**config.mk**
```make
export PLATFORM = asap7
export DESIGN_NAME = regfile_wb_arbiter_flat
export DESIGN_NICKNAME = d
export VERILOG_FILES = /design/src/rtl/regfile_wb_arbiter_pkg.sv /design/src/rtl/regfile_wb_arbiter_if.sv /design/src/rtl/regfile_wb_arbiter_scoreboard.sv /design/src/rtl/regfile_wb_arbiter.sv /design/src/flat_wrapper.sv
export SDC_FILE = /design/constraint.sdc
export NUM_CORES = 1
export LEC_CHECK = 0
export ABC_AREA = 1
export ABC_CLOCK_PERIOD_IN_PS = 190
export BUFFER_PORTS_ARGS = -buffer_cell BUFx4_ASAP7_75t_R
export CORE_MARGIN = 2.5
export CORE_UTILIZATION = 30
export CORNER = TC
export DETAILED_ROUTE_END_ITERATION = 7
export PLACE_DENSITY = 0.6
export SLEW_MARGIN = 30
export SYNTH_ARGS = -nofsm -noshare
export SYNTH_HDL_FRONTEND = slang
export SYNTH_SLANG_ARGS = --single-unit
```
**constraint.sdc**
```tcl
# times in ps, capacitances in fF
create_clock -name clk -period 190 [get_ports clk]
set_clock_uncertainty 10 [all_clocks]
set_input_delay 9.5 -clock clk [delete_from_list [all_inputs] [get_ports clk]]
set_output_delay 9.5 -clock clk [all_outputs]
set_load 1 [all_outputs]
```
**src/rtl/regfile_wb_arbiter_pkg.sv**
```systemverilog
// rtl/regfile_wb_arbiter_pkg.sv - shared constants, types and FSM states for the writeback arbiter
// Optional scoreboard is enabled by REGFILE_WB_ARB_SCOREBOARD_EN.
package regfile_pkg;

  localparam int DATA_W = 64;
  localparam int ADDR_W = 5;
  localparam int NREG   = 32;

  typedef logic [ADDR_W-1:0] reg_addr_t;
  typedef logic [DATA_W-1:0] reg_data_t;

  localparam reg_addr_t ZERO_REG = reg_addr_t'(31);

  typedef enum logic {
    ARB,
    FORCE
  } arb_state_t;

endpackage

```
**src/rtl/regfile_wb_arbiter_if.sv**
```systemverilog
// rtl/regfile_wb_arbiter_if.sv - writeback sources, hazard lookup and regfile write port bundle
// master drives requests and lookups; slave is the arbiter.
interface regfile_wb_arbiter_if;
  import regfile_pkg::*;

  logic      wb_valid;
  reg_addr_t wb_addr;
  reg_data_t wb_data;
  logic      mc_valid;
  reg_addr_t mc_addr;
  reg_data_t mc_data;
  logic      mc_ready;
  logic      issue_valid;
  reg_addr_t issue_addr;
  reg_addr_t ra1;
  reg_addr_t ra2;
  logic      busy1;
  logic      busy2;
  logic      stall_pipe;
  logic      we3;
  reg_addr_t wa3;
  reg_data_t wd3;

  modport master (
    output wb_valid, wb_addr, wb_data,
    output mc_valid, mc_addr, mc_data,
    output issue_valid, issue_addr, ra1, ra2,
    input  mc_ready, busy1, busy2, stall_pipe, we3, wa3, wd3
  );

  modport slave (
    input  wb_valid, wb_addr, wb_data,
    input  mc_valid, mc_addr, mc_data,
    input  issue_valid, issue_addr, ra1, ra2,
    output mc_ready, busy1, busy2, stall_pipe, we3, wa3, wd3
  );

endinterface

```
**src/rtl/regfile_wb_arbiter_scoreboard.sv**
```systemverilog
// rtl/regfile_wb_arbiter_scoreboard.sv - pending-destination vector for long-latency ops
// Only instantiated when REGFILE_WB_ARB_SCOREBOARD_EN is defined.
module regfile_scoreboard
  import regfile_pkg::*;
(
  input  logic      clk,
  input  logic      reset,
  input  logic      set_en,
  input  reg_addr_t set_addr,
  input  logic      clr_en,
  input  reg_addr_t clr_addr,
  input  reg_addr_t ra1,
  input  reg_addr_t ra2,
  output logic      busy1,
  output logic      busy2
);

  logic [NREG-1:0] pending_q;
  logic [NREG-1:0] set_mask;
  logic [NREG-1:0] clr_mask;

  always_comb begin
    set_mask = '0;
    clr_mask = '0;
    if (set_en && (set_addr != ZERO_REG)) set_mask[set_addr] = 1'b1;
    if (clr_en) clr_mask[clr_addr] = 1'b1;
  end

  // Set is applied after clear so a re-issue in the completion cycle stays pending.
  always_ff @(posedge clk or posedge reset) begin
    if (reset) pending_q <= '0;
    else       pending_q <= (pending_q & ~clr_mask) | set_mask;
  end

  assign busy1 = pending_q[ra1];
  assign busy2 = pending_q[ra2];

  a_no_double_issue: assert property (@(posedge clk) disable iff (reset)
    (pending_q & set_mask & ~clr_mask) == '0);

endmodule

```
**src/rtl/regfile_wb_arbiter.sv**
```systemverilog
// rtl/regfile_wb_arbiter.sv - regfile write-port arbiter: pipeline WB priority, starvation-forced mc grant
// Pending-destination scoreboard is built only under REGFILE_WB_ARB_SCOREBOARD_EN.
module regfile_wb_arbiter
  import regfile_pkg::*;
#(
  parameter int STARVE_LIMIT = 4
) (
  input logic                clk,
  input logic                reset,
  regfile_wb_arbiter_if.slave bus
);

  localparam int CNT_W = $clog2(STARVE_LIMIT + 1);
  localparam logic [CNT_W-1:0] LIMIT = CNT_W'(STARVE_LIMIT);

  arb_state_t       state_q, state_d;
  logic [CNT_W-1:0] wait_q, wait_d;
  logic             mc_ready;
  logic             stall_pipe;
  logic             grant_wb;
  logic             grant_mc;
  reg_addr_t        wr_addr;
  reg_data_t        wr_data;
  logic             we3_q;
  reg_addr_t        wa3_q;
  reg_data_t        wd3_q;

  always_comb begin
    state_d    = state_q;
    wait_d     = wait_q;
    mc_ready   = 1'b0;
    stall_pipe = 1'b0;
    grant_wb   = 1'b0;
    grant_mc   = 1'b0;
    case (state_q)
      ARB: begin
        mc_ready = !bus.wb_valid;
        grant_wb = bus.wb_valid;
        grant_mc = !bus.wb_valid && bus.mc_valid;
        if (grant_mc)                          wait_d = '0;
        else if (bus.mc_valid && wait_q != LIMIT) wait_d = wait_q + 1'b1;
        // Enter FORCE on the cycle the refusal count reaches the limit.
        if (wait_d == LIMIT) state_d = FORCE;
      end
      FORCE: begin
        stall_pipe = 1'b1;
        mc_ready   = 1'b1;
        grant_mc   = bus.mc_valid;
        wait_d     = '0;
        state_d    = ARB;
      end
      default: state_d = ARB;
    endcase
  end

  assign wr_addr = grant_wb ? bus.wb_addr : bus.mc_addr;
  assign wr_data = grant_wb ? bus.wb_data : bus.mc_data;

  always_ff @(posedge clk or posedge reset) begin
    if (reset) begin
      state_q <= ARB;
      wait_q  <= '0;
      we3_q   <= 1'b0;
      wa3_q   <= '0;
      wd3_q   <= '0;
    end else begin
      state_q <= state_d;
      wait_q  <= wait_d;
      we3_q   <= (grant_wb || grant_mc) && (wr_addr != ZERO_REG);
      if (grant_wb || grant_mc) begin
        wa3_q <= wr_addr;
        wd3_q <= wr_data;
      end
    end
  end

  assign bus.mc_ready   = mc_ready;
  assign bus.stall_pipe = stall_pipe;
  assign bus.we3        = we3_q;
  assign bus.wa3        = wa3_q;
  assign bus.wd3        = wd3_q;

`ifdef REGFILE_WB_ARB_SCOREBOARD_EN
  regfile_scoreboard u_scoreboard (
    .clk      (clk),
    .reset    (reset),
    .set_en   (bus.issue_valid),
    .set_addr (bus.issue_addr),
    .clr_en   (bus.mc_valid && mc_ready),
    .clr_addr (bus.mc_addr),
    .ra1      (bus.ra1),
    .ra2      (bus.ra2),
    .busy1    (bus.busy1),
    .busy2    (bus.busy2)
  );
`else
  logic unused_sb;
  assign unused_sb = ^{bus.issue_valid, bus.issue_addr, bus.ra1, bus.ra2};
  assign bus.busy1 = 1'b0;
  assign bus.busy2 = 1'b0;
`endif

endmodule

```
**src/flat_wrapper.sv**
```systemverilog
// flat-port wrapper written by rule: the top's interface ports become plain ports
module regfile_wb_arbiter_flat import regfile_pkg::*;
#(
  parameter int STARVE_LIMIT = 4
)
  (clk, reset, bus_wb_valid, bus_wb_addr, bus_wb_data, bus_mc_valid, bus_mc_addr, bus_mc_data, bus_issue_valid, bus_issue_addr, bus_ra1, bus_ra2, bus_mc_ready, bus_busy1, bus_busy2, bus_stall_pipe, bus_we3, bus_wa3, bus_wd3);
  regfile_wb_arbiter_if bus_i ();
  input logic clk;
  input logic reset;
  input wire logic [$bits(bus_i.wb_valid)-1:0] bus_wb_valid;
  input wire logic [$bits(bus_i.wb_addr)-1:0] bus_wb_addr;
  input wire logic [$bits(bus_i.wb_data)-1:0] bus_wb_data;
  input wire logic [$bits(bus_i.mc_valid)-1:0] bus_mc_valid;
  input wire logic [$bits(bus_i.mc_addr)-1:0] bus_mc_addr;
  input wire logic [$bits(bus_i.mc_data)-1:0] bus_mc_data;
  input wire logic [$bits(bus_i.issue_valid)-1:0] bus_issue_valid;
  input wire logic [$bits(bus_i.issue_addr)-1:0] bus_issue_addr;
  input wire logic [$bits(bus_i.ra1)-1:0] bus_ra1;
  input wire logic [$bits(bus_i.ra2)-1:0] bus_ra2;
  output wire logic [$bits(bus_i.mc_ready)-1:0] bus_mc_ready;
  output wire logic [$bits(bus_i.busy1)-1:0] bus_busy1;
  output wire logic [$bits(bus_i.busy2)-1:0] bus_busy2;
  output wire logic [$bits(bus_i.stall_pipe)-1:0] bus_stall_pipe;
  output wire logic [$bits(bus_i.we3)-1:0] bus_we3;
  output wire logic [$bits(bus_i.wa3)-1:0] bus_wa3;
  output wire logic [$bits(bus_i.wd3)-1:0] bus_wd3;
  assign bus_i.wb_valid = bus_wb_valid;
  assign bus_i.wb_addr = bus_wb_addr;
  assign bus_i.wb_data = bus_wb_data;
  assign bus_i.mc_valid = bus_mc_valid;
  assign bus_i.mc_addr = bus_mc_addr;
  assign bus_i.mc_data = bus_mc_data;
  assign bus_i.issue_valid = bus_issue_valid;
  assign bus_i.issue_addr = bus_issue_addr;
  assign bus_i.ra1 = bus_ra1;
  assign bus_i.ra2 = bus_ra2;
  assign bus_mc_ready = bus_i.mc_ready;
  assign bus_busy1 = bus_i.busy1;
  assign bus_busy2 = bus_i.busy2;
  assign bus_stall_pipe = bus_i.stall_pipe;
  assign bus_we3 = bus_i.we3;
  assign bus_wa3 = bus_i.wa3;
  assign bus_wd3 = bus_i.wd3;
  regfile_wb_arbiter #(.STARVE_LIMIT(STARVE_LIMIT)) u_core (.clk(clk), .reset(reset), .bus(bus_i));
endmodule
```
==> results of run 1 <==
## logic make-up (layout without fill, tap and decap cells)
| kind of cell | Yosys count | count (layout) | synth area share, % |
|---|---|---|---|
| simple gates | 161 | 162 | 23.8 |
| buf+inv | 119 | 598 | 11.9 |
| compound gates | 75 | 75 | 18.0 |
| flops | 74 | 74 | 46.0 |
| other cells | 2 | 76 | 0.143 |
| xor+xnor | 1 | 1 | 0.263 |
## power by group
group | internal, mW | switching, mW | total (mW)
clock | 0.158 | 0.158 | 0.316
combinational | 0.506 | 0.342 | 0.848
sequential | 0.501 | 0.0303 | 0.531
## area by class of cell
type                    instances  area [um^2]
fillers                       937         86.6
repair buffers                505         47.4
flip-flops and latches         74         28.1
multi-input cells             238         25.8
inverters                      79         3.54
tie cells                      76         3.32
well taps                     104         3.03
clock buffers                  13         1.60
clock inverters                 1       0.0729
## synthesized netlist by cell type
cell         count
NOR2x1           6
AND2x4           1
TIEHIx1          1
AO21x1           7
INVx1           78
TIELOx1          1
AO221x1         25
OAI21x1          3
BUFx2           27
AO221x2         39
INVx2            1
NAND2x1         12
BUFx4f           1
NAND2x2          1
BUFx12f          1
DFFASRHQNx1     74
BUFx3            3
NAND3x1          4
AND2x2          67
AOI21x1          1
AND3x1          70
XNOR2x2          1
BUFx6f           8
## sequential cells by signal, summed over array words and instances, names as in the netlist
register and cells:
u_core.state_q 1, u_core.bus.wa3 5, u_core.wait_q 3, u_core.bus.we3 1
u_core.bus.wd3 64
## worst min path at each step
stage | endpoint | slack, ps | depth (start not counted)
finish | u_core.bus.we3 | 0.2 | 5
CTS | u_core.bus.wd3[27] | -15 | 3
floorplan | u_core.bus.we3 | 18 | 2
detailed placement | u_core.bus.we3 | 41 | 3
global placement | u_core.bus.we3 | 41 | 3
global route | u_core.bus.wd3[36] | 0.1 | 4
## worst min-delay path: stages
cell and delay [ps]:
BUFx2 14, BUFx4 21, BUFx2 16, AO21x1 20, AOI21x1 11
## metrics by stage
step	hold WS, ps	util, %	cells
3_5_place_dp	41.2	44.3	811
6_report	0.179	56.6	1090
4_1_cts	-15.2	51.8	994
5_1_grt	0.109	56.6	1090
2_1_floorplan	18.1	-	506
3_3_place_gp	41.2	44.3	811
## cells in the final DEF (no fill, tap or decap), drive strengths merged, types with 2 or more instances in the layout
cell       instances
AND2              69
AND3              70
AO21               7
AO221             64
BUF              518
DFFASRHQN         74
INV               80
NAND2             13
NAND3              4
NOR2               6
OAI21              3
TIEHI             74
TIELO              2
## routing by layer
metal / global-route usage, % / vias to the layer above / routed length, um
M5: 3.20 / 0 / 164
M1: - / 2480 / -
M2: 14.1 / 3437 / 816
M7: 0 / - / 0
M3: 12.2 / 508 / 1040
M4: 4.59 / 132 / 350
M6: 0 / 0 / 0
## repair_timing
item                       4_1_cts  5_1_grt
hold endpoints to repair       146       60
hold buffers                   166       59
setup buffers                    3       29
pin swaps                        6       14
gates resized for setup         23       75
setup endpoints to repair       75      139
cloned                           0        8
==> results.md, run 1 <==
- Status: finished, violations left
- Failing checks: negative setup slack
- Final hold vios: 0
- Critical path cell sequence: BUFx3 -> BUFx6f -> BUFx6f -> NAND3x1 -> NAND2x1 -> NAND2x1 -> NOR2x1 -> AOI21x1
- WL/cell: 2.17 um
- Worst-path clk slew: 26 ps
- Crit end category: flop
- Post-Syn Area: 61.0 um^2
- Initial core utilization: 30.6%
- Synth Instances: 432
- Synth top area share: 46.0%
- Area after DPL: 88.3 um^2
- PwrDens: 15000 mW/mm^2
- Congestion Overflow GR: 0
- Reg2reg path depth: 8
- Lkg Pwr: 92.0 nW
- Slew @ Worst Pin: 176 ps
- Top delay family on crit path: flip-flops
- Post-DRT Antenna Nets: 0
- Fmax: 4220 MHz
- CP max-delay cell: DFFASRHQNx1
- Register area share after synthesis: 46.0%
- Num CTS Buffers: 9
- Initial drt markers: 203
- Total power draw: 1.70 mW
- CTS tree: done
- # rows: 52
- All-Layer GR Usage: 6.87%
- Worst path arrival time: 275 ps
- Worst setup path start: u_core.state_q
- Largest cells by area after synthesis: DFFASRHQNx1, AO221x2, AND3x1, AND2x2, AO221x1
- Final min period: 237 ps
- Yosys top cell by area: DFFASRHQNx1
- # clock sinks: 74
- # DRC: 0
- Root Buffer: BUFx4
- R2r setup slk: -47 ps
- N_diodes: 0
- Ratio of cells with drive above 1 in the final layout: 64.1%
- # Max-Cap Violations: 0
- Netlist cell types: 23
- Headroom to the max-slew limit: 45.1%
- Die Height: 19.3 um
- Instance count on the critical path: 8
- Setup Viol. Count Final: 75
- Data required, critical path: 228 ps
- First-pass DRT Iterations: 4
- Synth Register Bits: 74
- Setup_tns: -3045 ps
- Number of port buffers: 213
- Final WL: 2370 um
- Number of global-route vias before repair: 5766
- CP peak stage delay: 72 ps
- Post-Synthesis Mean Instance Area: 0.141 um^2
- Global-route wire length before repair: 3190 um
- Critical R2R Launch: u_core.state_q
- I/O pins: 232
- Die area: 371 um^2
- Fin nets: 1141
- Pin count of the biggest net entering global routing: 75
- Core Box Area: 199 um^2
- Hold Path Class: primary input to flop
- Final Slew Violations: 0
- Critical Path Start Type: flop
- Worst ir drop on vdd: 4.45 mV
- Crit path kind: flop to flop
- Fin crit share: 125%
- Crit path to: u_core.bus.we3
- RSZ-0062 raised after global routing: true
- Worst R2R End: u_core.bus.we3
- Finished Cell Area: 113 um^2
- Hold_sp: bus_mc_addr[2]
- Clock Tree Buf Depth: 2
- Number of buffers and inverters on the critical path: 3
- Routability Congestion: 0.534
- H-tree lvl count: 3
- Vias: 6557
- Synth Warn #: 1
- Place WS: -34.8 ps
- CP Max Fanout: 5
- Die W: 19.3 um
- Vias/cell: 6.02
- Final WS setup: -47.1 ps
- Clock Latency Late Sink: 62 ps
- DP HPWL: 1620 um
- Layout area overhead: 84.9%
Note: power is estimated with default switching activity, not from simulation.
==> run 2, diff against run 1 <==
GPL_TIMING_DRIVEN = 0   (was not set)
TNS_END_PERCENT = 20   (was not set)
==> run 2 against run 1 <==
  * The run still ends with negative setup slack unresolved
  * Cell count fell by 0.64%
  * Sequential power is essentially flat
  * Core utilization down 0.88 points
  * Design area is 1.6% lower
  * Flip-flop and latch count did not move
  * Wire length is 0.38% higher
  * Combinational power decreased by 6.2%
  * First-iteration DRC count is 8.4% lower
  * Hold slack improved by 2.8 ps
  * Fmax fell by 0.23%
  * Setup slack worse by 0.56 ps
  * Largest power group unchanged
==> results.md, run 2 (synthesis results as in run 1) <==
- Status: finished, violations left
- Failing checks: negative setup slack
- Slew @ Worst Pin: 62.0 ps (-114 ps)
- Congestion Overflow GR: 0 (unchanged)
- Crit end category: flop
- Final min period: 238 ps (+0.555 ps)
- Cells after DPL: 824 (+1.6%)
- Die Height: 19.3 um (unchanged)
- Commonest non-fill, non-tap cell in the layout: BUFx2
- Vias/cell: 5.98 (-0.60%)
- Finished Cell Area: 111 um^2 (-1.6%)
- R2r setup slk: -48 ps (about the same)
- Post-DRT Antenna Nets: 0 (unchanged)
- Crit path kind: flop to flop
- DP HPWL: 1690 um (+4.2%)
- CTS tree: done
- Global-route wire length before repair: 3360 um (+5.4%)
- Hold Path Class: primary input to flop
- Final WL: 2380 um (+0.38%)
- Initial drt markers: 186 (-8.4%)
- Final WS setup: -47.7 ps (-0.555 ps)
- Critical Path Start Type: flop
- Sw frac: 32.5% (+1.3 points)
- # DRC: 0 (unchanged)
- Reg power frac: 32.6% (+1.3 points)
- Clock Latency Late Sink: 63 ps (+2 ps)
- WL/cell: 2.20 um (+1.0%)
- Ratio of cells with drive above 1 in the final layout: 63.9% (-0.15 points)
- Comb pwr share: 48.7% (-1.3 points)
- All-Layer GR Usage: 7.23% (+0.36 points)
- Min Hold Slack: 2.96 ps (+2.78 ps)
- Clock Tree Buf Depth: 2 (unchanged)
- Lkg Pwr: 88.5 nW (-3.8%)
- Fin nets: 1132 (-0.79%)
- Number of port buffers: 212 (-0.47%)
- Finished Layout Cells: 1083 (-0.64%)
- Worst path arrival time: 274 ps (about the same)
- PwrDens: 14700 mW/mm^2 (-2.2%)
- Area after DPL: 89.6 um^2 (+1.5%)
- First-pass DRT Iterations: 4 (unchanged)
- # rows: 52 (unchanged)
- Core Box Area: 199 um^2 (unchanged)
- H-tree lvl count: 3 (unchanged)
- Routability Congestion: 0.547 (+2.3%)
- Cell Int Power: 1.10 mW (-5.5%)
- Fmax: 4210 MHz (-0.23%)
- Headroom to the max-slew limit: 80.6% (+36 points)
- Setup_tns: -3074 ps (-29.6 ps)
- Final Slew Violations: 0 (unchanged)
- Num CTS Buffers: 9 (unchanged)
- # clock sinks: 74 (unchanged)
- Total power draw: 1.63 mW (-3.7%)
- Fill cells: 949 (+1.3%)
- Place WS: -42.8 ps (-8.02 ps)
- Initial core utilization: 30.6% (unchanged)
- Worst-path clk slew: 23 ps (-3 ps)
- Final hold vios: 0 (unchanged)
- Data required, critical path: 226 ps (-2 ps)
- Number of global-route vias before repair: 6016 (+4.3%)
- Layout area overhead: 82.1%
- I/O pins: 232 (unchanged)
- Vias: 6476 (-1.2%)
- Pin count of the biggest net entering global routing: 32 (-57%)
- Psw: 0.530 mW (+0.15%)
- Most frequent cells in the layout: BUFx2, BUFx4, INVx1
- Fin crit share: 125% (+0.29 points)
- Clock power share: 18.7% (about the same)
- Root Buffer: BUFx4
- N_diodes: 0 (unchanged)
- RSZ-0062 raised after global routing: true
- Largest register FFs: 64 (unchanged)
- Worst ir drop on vdd: 4.20 mV (-5.5%)
- Die W: 19.3 um (unchanged)
- Die area: 371 um^2 (unchanged)
- CP Max Fanout: 10 (+5)
- Setup Viol. Count Final: 74 (-1.3%)
- # Max-Cap Violations: 0 (unchanged)
- Post-layout util: 55.7% (-0.88 points)
[run 2: area by class of cell]
type	count	area [um^2]	area share (%)
Timing Repair Buffer	457	41.0	36.9
Sequential cell	74	28.1	25.3
Multi-Input combinational cell	237	25.6	23.1
Buffer	40	4.81	4.33
Inverter	79	3.56	3.20
Tie cell	76	3.32	2.99
Tap cell	104	3.03	2.73
Clock buffer	12	1.37	1.23
Clock inverter	4	0.292	0.263
[run 2: layer usage]
metal  share of wire [%]  global-route usage, %  wire length (um)
M2                    34                   14.4               818
M3                    45                   13.3              1060
M4                    14                   4.71               344
M5                   6.6                   3.33               156
M6                     0                      0                 0
M7                     0                      0                 0
[run 2: final timing paths]
check / startpoint / endpoint / cells after the start
max in group asynchronous: reset / u_core.bus.wd3[9] / 6
worst max-delay path: u_core.state_q / u_core.bus.wd3[3] / 7
worst max register to register: u_core.state_q / u_core.bus.wd3[3] / 7
worst min register to register: u_core.bus.wd3[20] / u_core.bus.wd3[20] / 2
min in group asynchronous: reset / u_core.bus.wd3[58] / 6
worst min-delay path: bus_mc_addr[2] / u_core.bus.we3 / 5
[run 2: worst max-delay path, cell delays in order, from the launching register on]
cell and delay [ps]:
DFFASRHQNx1 62, BUFx6f 23, NAND2x2 11, BUFx3 20
AND2x4 22, BUFx12f 21, BUFx12f 19, AO221x2 29
[run 2: power by group through the flow]
| stage | Combinational (mW) | Sequential [mW] | Clock (mW) |
|---|---|---|---|
| after global placement | 0.655 | 0.544 | 0 |
| after floorplan | 0.377 | 0.540 | 0 |
| after CTS | 0.749 | 0.531 | 0.313 |
| final | 0.795 | 0.531 | 0.306 |
| after detailed placement | 0.662 | 0.542 | 0 |
| after global routing | 0.833 | 0.535 | 0.328 |
[run 2: timing repair]
item,in CTS,in global routing
setup buffers,5,2
hold endpoints to repair,148,58
hold buffers,170,65
endpoints found under the setup margin,74,127
gates cloned,1,0
gates resized for setup,22,59
